===== config.mk =====
export PLATFORM = ihp-sg13g2
export DESIGN_NAME = kbd_ps2_decoder
export DESIGN_NICKNAME = d
export VERILOG_FILES = /design/src/rtl/kbd_ps2_decoder.sv
export SDC_FILE = /design/constraint.sdc
export NUM_CORES = 1
export LEC_CHECK = 0
export BUFFER_PORTS_ARGS = -buffer_cell sg13g2_buf_2
export CORE_MARGIN = 22
export CORE_UTILIZATION = 42
export DETAILED_ROUTE_END_ITERATION = 10
export GPL_TIMING_DRIVEN = 0
export PLACE_DENSITY_LB_ADDON = 0.2
export SYNTH_ARGS = -nofsm -noshare
export SYNTH_HDL_FRONTEND = slang
export SYNTH_SLANG_ARGS = --single-unit

===== constraint.sdc =====
create_clock -name clk -period 1.17 [get_ports clk]
set_clock_uncertainty 0.05 [all_clocks]
set_input_delay 0.351 -clock clk [delete_from_list [all_inputs] [get_ports clk]]
set_output_delay 0.351 -clock clk [all_outputs]
set_load 0.05 [all_outputs]

===== src/rtl/kbd_ps2_decoder.sv =====
// kbd_ps2_decoder: PS/2 keyboard receiver and scan-code decoder.
// Samples raw PS/2 clock/data, deserializes 11-bit device-to-host frames and
// turns Space / Left Arrow / Right Arrow make/break sequences into level
// outputs. Optional feature macro: KBD_PARITY_CHECK_EN (odd parity enforced).
module kbd_ps2_decoder #(
  parameter int CLK_FREQ   = 100_000_000,
  parameter int TIMEOUT_US = 200,
  parameter int FILTER_LEN = 8
) (
  input  logic       clk,
  input  logic       rst_n,
  input  logic       ps2_clk,
  input  logic       ps2_data,
  output logic       key_space,
  output logic       key_left,
  output logic       key_right,
  output logic [7:0] scan_code,
  output logic       scan_valid,
  output logic       frame_err
);

  localparam int TIMEOUT_CYCLES = CLK_FREQ / 1_000_000 * TIMEOUT_US;
  localparam int TO_W           = $clog2(TIMEOUT_CYCLES + 1);

  localparam logic [1:0] S_IDLE   = 2'd0;
  localparam logic [1:0] S_DATA   = 2'd1;
  localparam logic [1:0] S_PARITY = 2'd2;
  localparam logic [1:0] S_STOP   = 2'd3;

  localparam logic [7:0] CODE_EXT   = 8'hE0;
  localparam logic [7:0] CODE_BRK   = 8'hF0;
  localparam logic [7:0] CODE_SPACE = 8'h29;
  localparam logic [7:0] CODE_LEFT  = 8'h6B;
  localparam logic [7:0] CODE_RIGHT = 8'h74;

  logic                  ps2_clk_p0, ps2_clk_p1;
  logic                  ps2_data_p0, ps2_data_p1;
  logic [FILTER_LEN-1:0] clk_hist_p2;
  logic                  clk_filt_p2, clk_filt_p3;
  logic                  fall;

  logic [1:0]            state;
  logic [2:0]            bit_cnt;
  logic [7:0]            shreg;
  logic [TO_W-1:0]       to_cnt;
  logic                  to_hit;
  logic                  par_ok;
  logic                  flag_clr;
  logic                  ext, brk;

  // Two-flop synchronizers; lines idle high so reset to 1
  always_ff @(posedge clk or negedge rst_n) begin
    if (!rst_n) begin
      ps2_clk_p0  <= 1'b1;
      ps2_clk_p1  <= 1'b1;
      ps2_data_p0 <= 1'b1;
      ps2_data_p1 <= 1'b1;
    end else begin
      ps2_clk_p0  <= ps2_clk;
      ps2_clk_p1  <= ps2_clk_p0;
      ps2_data_p0 <= ps2_data;
      ps2_data_p1 <= ps2_data_p0;
    end
  end

  // Glitch filter: output only follows a run of FILTER_LEN equal samples
  always_ff @(posedge clk or negedge rst_n) begin
    if (!rst_n) begin
      clk_hist_p2 <= '1;
      clk_filt_p2 <= 1'b1;
      clk_filt_p3 <= 1'b1;
    end else begin
      clk_hist_p2 <= {clk_hist_p2[FILTER_LEN-2:0], ps2_clk_p1};
      if (&clk_hist_p2)
        clk_filt_p2 <= 1'b1;
      else if (~|clk_hist_p2)
        clk_filt_p2 <= 1'b0;
      clk_filt_p3 <= clk_filt_p2;
    end
  end

  // ---- stage boundary: filtered clock -> falling-edge strobe ----
  assign fall   = clk_filt_p3 & ~clk_filt_p2;
  assign to_hit = (state != S_IDLE) && (to_cnt == TO_W'(TIMEOUT_CYCLES));

`ifdef KBD_PARITY_CHECK_EN
  logic par_bit;

  // Parity bit is kept only when it is actually checked
  always_ff @(posedge clk or negedge rst_n) begin
    if (!rst_n)
      par_bit <= 1'b0;
    else if (fall && state == S_PARITY)
      par_bit <= ps2_data_p1;
  end

  assign par_ok = ^{shreg, par_bit};
`else
  assign par_ok = 1'b1;
`endif

  // Inter-edge timeout counter; parked at zero while idle
  always_ff @(posedge clk or negedge rst_n) begin
    if (!rst_n)
      to_cnt <= '0;
    else if (fall || state == S_IDLE)
      to_cnt <= '0;
    else if (!to_hit)
      to_cnt <= to_cnt + TO_W'(1);
  end

  // Frame FSM: start, 8 data bits LSB first, parity, stop
  always_ff @(posedge clk or negedge rst_n) begin
    if (!rst_n) begin
      state      <= S_IDLE;
      bit_cnt    <= 3'd0;
      shreg      <= 8'h00;
      scan_code  <= 8'h00;
      scan_valid <= 1'b0;
      frame_err  <= 1'b0;
      flag_clr   <= 1'b0;
    end else begin
      scan_valid <= 1'b0;
      frame_err  <= 1'b0;
      flag_clr   <= 1'b0;
      if (to_hit) begin
        // Stalled frame: drop it and forget any pending prefix
        state     <= S_IDLE;
        frame_err <= 1'b1;
        flag_clr  <= 1'b1;
      end else if (fall) begin
        case (state)
          S_IDLE: begin
            if (!ps2_data_p1) begin
              state   <= S_DATA;
              bit_cnt <= 3'd0;
            end
          end
          S_DATA: begin
            shreg   <= {ps2_data_p1, shreg[7:1]};
            bit_cnt <= bit_cnt + 3'd1;
            if (bit_cnt == 3'd7)
              state <= S_PARITY;
          end
          S_PARITY: begin
            state <= S_STOP;
          end
          default: begin
            state <= S_IDLE;
            if (!ps2_data_p1) begin
              frame_err <= 1'b1;
            end else if (!par_ok) begin
              frame_err <= 1'b1;
              flag_clr  <= 1'b1;
            end else begin
              scan_code  <= shreg;
              scan_valid <= 1'b1;
            end
          end
        endcase
      end
    end
  end

  // ---- stage boundary: received byte -> prefix tracking and key levels ----
  always_ff @(posedge clk or negedge rst_n) begin
    if (!rst_n) begin
      ext       <= 1'b0;
      brk       <= 1'b0;
      key_space <= 1'b0;
      key_left  <= 1'b0;
      key_right <= 1'b0;
    end else if (flag_clr) begin
      ext <= 1'b0;
      brk <= 1'b0;
    end else if (scan_valid) begin
      case (scan_code)
        CODE_EXT: ext <= 1'b1;
        CODE_BRK: brk <= 1'b1;
        default: begin
          // Keypad 6B/74 (no E0) and E0 29 fall through untouched
          if (!ext && scan_code == CODE_SPACE) key_space <= !brk;
          if (ext && scan_code == CODE_LEFT)   key_left  <= !brk;
          if (ext && scan_code == CODE_RIGHT)  key_right <= !brk;
          ext <= 1'b0;
          brk <= 1'b0;
        end
      endcase
    end
  end

endmodule

## Word level (Yosys, flattened, before mapping)

Index checks and enable logic that the tools add are counted.

- Register bits after elaboration: 58
- Bits in latches: 0
- Bits in writable memories: 0
- Memory bits (read-only): 0
- Output and inout port bits: 13
- Memories kept: 0

- Add/sub/neg operators: 2
- $mul: 0
- Divide/modulo/power cells: 0
- Order comparisons: 0
- Eq/ne operators: 16
- Shifts and indexed selects: 0
- Muxes and demuxes: 26
- Bitwise gates (word level): 6
- Reduce and logical (&&, ||, !) cells: 25

Operators by type and width:

| cell | number |
|---|---|
| two-way mux 15 bit | 2 |
| AND reduction 4 bit | 5 |
| == test 8 x 7 -> 1 bit, second input constant | 2 |
| == test 8 bit, second input constant | 2 |
| adder 15 x 1 -> 15 bit, second input constant | 1 |
| == test 15 bit, second input constant | 1 |
| two-way mux 1 bit | 15 |
| == test 8 x 6 -> 1 bit, second input constant | 1 |
| two-way mux 2 bit | 4 |
| != test 2 bit, second input constant | 4 |
| AND reduction 8 bit | 1 |
| nonzero test 2 bit | 4 |
| OR reduction 8 bit | 1 |
| != test 3 bit, second input constant | 2 |
| one-hot mux 2 bit (3 select lines) | 1 |
| one-hot mux 3 bit (2 select lines) | 1 |
| AND reduction 3 bit | 2 |
| NOT 1 bit | 5 |
| logical AND 1 bit | 4 |
| one-hot mux 1 bit (2 select lines) | 2 |
| AND reduction 2 bit | 2 |
| adder 3 x 1 -> 3 bit, second input constant | 1 |
| == test 3 bit, second input constant | 1 |
| two-way mux 3 bit | 1 |
| other kinds (9) | 10 |

## Longest topological paths before layout

Gate-level depths: netlist (run 1).

- Word-level depth: 5
- Gate-level depth with buffers: 6
- Gate-level depth less buffers: 5

## Least setup slack after synthesis (run 1)

OpenSTA, ideal clock, no wires.

- Path type: flip-flop to flip-flop
- Start point: register to_cnt[0]
- End point: register to_cnt[14]
- Library setup time: 125 ps
- Data arrival time: 994 ps
- Required time: 995 ps
- Path slack: 1 ps
- Stages on the path, launching flop included: 6
- Buffers on the path: 0
- Clock period less this slack: 1169 ps
- Path through: dfrbpq_1 -> nand4_1 -> nor3_2 -> nand4_1 -> xnor2_1 -> nor2b_1

- Longest elaborated chain between the ends: 3
- Elaborated cells between the ends (all ways): 6
- Classes of those cells: 1 x add/sub; 2 x eq/ne; 2 x mux; 1 x reduce/logical

RTL lines:

| what | RTL line | text |
|---|---|---|
| start: declaration | 45 | `logic [TO_W-1:0] to_cnt;` |
| start signal: assignment | 109 | `to_cnt <= to_cnt + TO_W'(1);` |
| adder 15 x 1 -> 15 bit or == test 15 bit (tied branches) | 109, 84 |  |
| two-way mux 15 bit or logical AND 1 bit (tied branches) | 108, 84 |  |
| two-way mux 15 bit or != test 2 x 1 -> 1 bit (tied branches) | n/a |  |

Parallel ways exist; a longest one is shown, timed or not. The select of a mux whose other input is x is not followed.
A chain may end at the register's enable or synchronous reset.

## Final worst setup path (run 1)

- Start point: register to_cnt[12]
- End point: register scan_code[7]

- Longest elaborated chain between the ends: 4

RTL lines:

| what | RTL line | text |
|---|---|---|
| == test 15 bit | 84 | `assign to_hit = (state != S_IDLE) && (to_cnt == TO_W'(TIMEOUT_CYCLES));` |
| logical AND 1 bit | 84 |  |
| NOT 1 bit (no source line) | n/a |  |
| AND reduction 4 bit (no source line) | n/a |  |
| end signal: assignment | 156 | `scan_code <= shreg;` |
| end: declaration | 17 | `output logic [7:0] scan_code,` |

Every way passes these cells.

==> flow_summary.json, run 1 <==
{
  "status": "finished with violations",
  "violations": "max-fanout violations, negative setup slack",
  "dpl.cell_count": 238,
  "critPathArrivalTime_ns": 1.34,
  "io_buffers": 16,
  "p_leak_nw": 329,
  "worst_setup_path_end_kind": "register",
  "core_area_um2": 10000,
  "cts-root-buf": "buf_4",
  "n_antenna_cell": 0,
  "rows": 26,
  "cts-htree-levels": 4,
  "holdWs_ns": 0.0758,
  "yosysTopAreaCell": "dfrbpq_1",
  "hold_viol_final": 0,
  "place_area_um2": 4660,
  "fin_util_pct": 53.2,
  "ys_ff_latch": 58,
  "worstHoldPathType": "in -> reg",
  "nWellTaps": 0,
  "yosysTopAreaCellShare_pct": 64.2,
  "hpwl_mm": 4.45,
  "io_pins": 17,
  "maxCapViolations": 0,
  "fmax_mhz": 848,
  "cts_buffer_depth": 2,
  "worstPathMaxFanout": 8,
  "synth_area_um2": 4430,
  "period_share_pct": 101,
  "synthFlopType": "dfrbpq_1",
  "grt_max_degree": 17,
  "power_density_nw_per_um2": 831,
  "syn_inst": 210,
  "start_util_pct": 44.1,
  "fanout_violations": 1,
  "critPathLaunchType": "register",
  "wl_metal4_um": 15,
  "tightest_slew_ns": 0.240,
  "drcViolationCount": 0,
  "worstPathCellList": "nor4_2 > nand4_1 > nor2_2 > or3_1 > buf_8 > mux2_1",
  "crit_required_ns": 1.33,
  "vias_per_cell": 5.94,
  "antenna_found_initial": 0,
  "grt_use_total_pct": 4.45,
  "synth_warnings": 1,
  "critical-path-max-stage-delay_ns": 0.19,
  "cts_buffers": 17,
  "max-slew-margin-rel_pct": 90.4,
  "clk_pin_slew_worst_paths_ns": 0.03,
  "overflow": 0,
  "fin_area_um2": 5340,
  "layout.nets": 278,
  "postRouteAntennaNets": 0,
  "vias": 1651,
  "dr.pass1.iters": 4,
  "clock_sinks": 58,
  "finalCriticalPeriod_ns": 1.18,
  "die_w_um": 147,
  "stdcell_count": 278,
  "initialDrtViolationCount": 86,
  "syn_nets": 214,
  "gp_congestion": 0.497,
  "hold_buffers": 0,
  "top_layer": "Metal4",
  "syn_avg_cell_area_um2": 21.1,
  "clkLatencyLatePin_ns": 0.33,
  "metal3RoutedLength_mm": 2.84,
  "first_global_vias": 1664,
  "grt_setup_unrepaired": "yes",
  "wl_metal2_mm": 3.57,
  "dieArea_um2": 21500,
  "synthTopCellsByArea": "dfrbpq_1 (64%), mux2_1 (6.1%), nor2_1 (3.6%)",
  "die_h_um": 147,
  "worst_path_max_delay_cell": "dfrbpq_2",
  "synth-seq-area-share_pct": 64.2,
  "setup_violations": 14,
  "drive_above_1_share_pct": 21.2,
  "maxSlewViolCount": 0,
  "ys_types": 28,
  "ir_drop_v": 0.0102,
  "fin_ws_ns": -0.00881,
  "routed_wl_mm": 6.43,
  "area_delta_synth_final_pct": 20.7,
  "routedWlPerCell_um": 23.1,
  "cts_tree": "built",
  "grt_pass1_wl_mm": 10.4,
  "crit_type": "reg -> reg"
}
## synth_stat cells, types with 2 or more instances
cell type,instances
a21oi_1,10
and2_1,4
and4_1,2
dfrbpq_1,58
inv_1,9
mux2_1,15
nand2_1,14
nand2b_1,8
nand3_1,9
nand4_1,8
nor2_1,22
nor2b_1,4
nor3_1,8
nor4_1,3
o21ai_1,9
or3_1,3
xnor2_1,6
xor2_1,8
## where the power goes
group | internal [mW] | switching, mW
Combinational | 0.0310 | 0.0623
Clock | 1.04 | 0.573
Sequential | 2.71 | 0.0206
Total | 3.79 | 0.656
## sequential cells by signal, indices dropped and copies added, names as in the netlist, 2 cells and up
name	flops
to_cnt	15
state	2
clk_hist_p2	8
bit_cnt	3
shreg	8
scan_code	8
## final cells by class
cell class                 instances  area, µm²
clock buffer                      17        392
inverter                           9       49.0
sequential                        58       2860
multi-input combinational        140       1520
timing repair buffer              46        468
clock inverter                     6       32.7
buffer                             2       16.3
fill                             533       4700
## logic make-up after synthesis
logic type,count (synthesis),share of synthesized area [%]
buf+inv,12,2.01
compound gates,20,4.18
xor+xnor,14,4.59
flops,58,64.2
simple gates,91,18.9
mux,15,6.15
## worst paths after layout
kind                                       end  slack, ns         from  cells past startpoint
max in group asynchronous       clk_hist_p2[1]       0.15        rst_n                      4
worst min register to register     ps2_data_p1       0.14  ps2_data_p0                      0
min in group asynchronous         scan_code[4]       0.34        rst_n                      2
worst max-delay path              scan_code[7]     -0.009   to_cnt[12]                      6
worst min-delay path               ps2_data_p0       0.08     ps2_data                      2
worst max register to register    scan_code[7]     -0.009   to_cnt[12]                      6
## per-stage QoR
step | total power, mW | setup slack (ns) | TNS, ns
6_report | 4.44 | -0.00881 | -0.0979
3_5_place_dp | 2.84 | -0.376 | -8.75
4_1_cts | 4.47 | -0.0233 | -0.206
2_1_floorplan | 2.79 | 0.000987 | 0
3_3_place_gp | 2.83 | -0.194 | -12.93
5_1_grt | 4.58 | -0.0894 | -1.52
## worst max-delay path: cells and delay by family (launching register included)
kind | cells | cell delay, ns
buffers and inverters | 1 | 0.11
DFF | 1 | 0.19
and+or+nand+nor | 4 | 0.56
muxes | 1 | 0.15
## routing by layer
metal | vias to the layer above | global-route usage [%]
Metal1 | 905 | -
Metal2 | 740 | 11.5
Metal3 | 6 | 6.85
Metal4 | 0 | 0
Metal5 | - | 0
## cells in the final DEF, fill, tap and decap left out, drive strengths merged
| cell type | n |
|---|---|
| o21ai | 9 |
| buf | 65 |
| nand2 | 14 |
| nor2b | 4 |
| and3 | 1 |
| nor2 | 23 |
| and2 | 4 |
| or4 | 1 |
| nand3 | 9 |
| or3 | 3 |
| nand3b | 1 |
| a21oi | 10 |
| nand2b | 8 |
| inv | 15 |
| a21o | 1 |
| nand4 | 8 |
| xnor2 | 6 |
| and4 | 2 |
| nor4 | 4 |
| dfrbpq | 58 |
| xor2 | 8 |
| nor3 | 9 |
| mux2 | 15 |
## timing repair
action,CTS,global route
setup endpoints to repair,24,30
resized for setup,21,11
setup buffers,12,6
pin swaps,8,3
endpoints found under the hold margin,0,0
Power figures use the tool's default switching activity.
==> run 2: changes to the inputs <==
--- a/config.mk
+++ b/config.mk
@@ -7,7 +7,7 @@
 export LEC_CHECK = 0
 export BUFFER_PORTS_ARGS = -buffer_cell sg13g2_buf_2
 export CORE_MARGIN = 22
-export CORE_UTILIZATION = 42
+export CORE_UTILIZATION = 40
 export DETAILED_ROUTE_END_ITERATION = 10
 export GPL_TIMING_DRIVEN = 0
 export PLACE_DENSITY_LB_ADDON = 0.2
==> flow_summary.json, run 2 (synthesized netlist as in run 1, its figures left out) <==
{
  "status": "finished with violations",
  "violations": "max-fanout violations, negative setup slack",
  "fmax_mhz": 834,
  "worstPathCellList": "nor2_1 > or4_1 > nor2_2 > or3_1 > buf_8 > buf_16 > mux2_1",
  "grt_use_total_pct": 4.29,
  "area_delta_synth_final_pct": 22.3,
  "nWellTaps": 0,
  "setup_violations": 11,
  "finalPower_mw": 4.44,
  "overflow": 0,
  "vias_per_cell": 6.00,
  "io_buffers": 16,
  "worstPathMaxFanout": 8,
  "clk_pin_slew_worst_paths_ns": 0.03,
  "final_common_cell": "dfrbpq_1",
  "hpwl_mm": 4.38,
  "routed_wl_mm": 6.44,
  "tightest_slew_ns": 0.275,
  "cts_tree": "built",
  "dieArea_um2": 22300,
  "layout.nets": 283,
  "drcViolationCount": 0,
  "cts-htree-levels": 4,
  "rows": 27,
  "power_density_nw_per_um2": 820,
  "antenna_found_initial": 0,
  "postRouteAntennaNets": 0,
  "reg2reg_slack_ns": -0.03,
  "gp_congestion": 0.470,
  "dr.pass1.iters": 4,
  "core_area_um2": 10700,
  "critPathLaunchType": "register",
  "vias": 1697,
  "grt_setup_unrepaired": "yes",
  "maxSlewViolCount": 0,
  "drive_above_1_share_pct": 21.2,
  "crit_type": "reg -> reg",
  "critPathArrivalTime_ns": 1.36,
  "cts_buffer_depth": 2,
  "cts-root-buf": "buf_4",
  "grt_pass1_wl_mm": 10.4,
  "fanout_violations": 1,
  "ir_drop_v": 0.00482,
  "die_h_um": 149,
  "hold_viol_final": 0,
  "finalCriticalPeriod_ns": 1.20,
  "largest_reg_flops": 15,
  "critical-path-max-stage-delay_ns": 0.25,
  "max-slew-margin-rel_pct": 89.0,
  "routedWlPerCell_um": 22.8,
  "grt_max_degree": 17,
  "n_antenna_cell": 0,
  "fin_tns_setup_ns": -0.208,
  "maxCapViolations": 0,
  "first_global_vias": 1740,
  "die_w_um": 149,
  "clkLatencyLatePin_ns": 0.33,
  "clock_sinks": 58,
  "io_pins": 17,
  "top_register": "to_cnt",
  "fin_ws_ns": -0.0288,
  "crit_required_ns": 1.33,
  "start_util_pct": 41.3,
  "period_share_pct": 102,
  "worst_setup_path_end_kind": "register",
  "worstHoldPathType": "in -> reg",
  "p_leak_nw": 366,
  "cts_buffers": 17,
  "worst_path_max_delay_cell": "dfrbpq_1",
  "final_cell_mix": "dfrbpq_1 (46), buf_1 (29), nor2_1 (21), buf_8 (21)",
  "initialDrtViolationCount": 59
}
[run 2: cell count changes in the layout (fill, tap and decap cells not counted)]
cell,previous run,this run
buf_1,27,29
buf_16,0,1
buf_2,13,14
buf_4,3,5
buf_8,22,21
dfrbpq_1,45,46
dfrbpq_2,13,12
nand2_1,13,14
nand2_2,1,0
[run 2: critical path, delay by kind of cell, from the launching register on]
family | cells | cell delay, ns
multiplexers | 1 | 0.15
AND/OR/NAND/NOR | 4 | 0.48
buffers and inverters | 2 | 0.15
flip-flops | 1 | 0.25
[run 2: layer usage]
layer / routed length, µm / share of wire, % / global-route usage (%)
Metal2: 3370 / 52 / 10.6
Metal3: 3010 / 47 / 7.01
Metal4: 59 / 0.92 / 0
Metal5: 0 / 0 / 0
[run 2: cell type report]
cell class                 count  area, µm²
timing repair buffer          50        519
clock buffer                  17        392
buffer                         3       39.9
fill                         600       5320
sequential                    58       2860
clock inverter                 6       32.7
multi-input combinational    140       1520
inverter                       9       49.0
[run 2: what timing repair did]
item                                   CTS  global route
endpoints found under the hold margin    0             0
hold buffers                             0             0
setup buffers                           15             9
setup endpoints to repair               26            39
gates resized for setup                 22            12
pin swaps                                8             5
[run 2: per-stage QoR]
stage | cells | hold WS [ns] | area [µm²] | worst slack [ns] | util [%]
floorplan | 210 | 0.134 | 4430 | 0.000987 | -
global placement | 226 | 0.134 | 4570 | -0.219 | 42.6
detailed placement | 239 | 0.134 | 4670 | -0.387 | 43.5
CTS | 277 | 0.0659 | 5320 | -0.0320 | 49.6
global route | 283 | 0.0527 | 5410 | -0.0981 | 50.4
finish | 283 | 0.0736 | 5410 | -0.0288 | 50.4
[run 2: worst paths after layout]
check,cells past startpoint,endpoint,start
max in group asynchronous,4,scan_code[0],rst_n
setup reg to reg,7,scan_code[3],state[0]
min in group asynchronous,3,to_cnt[6],rst_n
hold reg to reg,0,ps2_clk_p1,ps2_clk_p0
setup / recovery,7,scan_code[3],state[0]
hold / removal,2,ps2_data_p0,ps2_data
[run 2: report_power, final]
part / total (mW) / switching [mW] / internal (mW)
Clock: 1.61 / 0.567 / 1.04
Sequential: 2.73 / 0.0196 / 2.71
Combinational: 0.0959 / 0.0637 / 0.0322
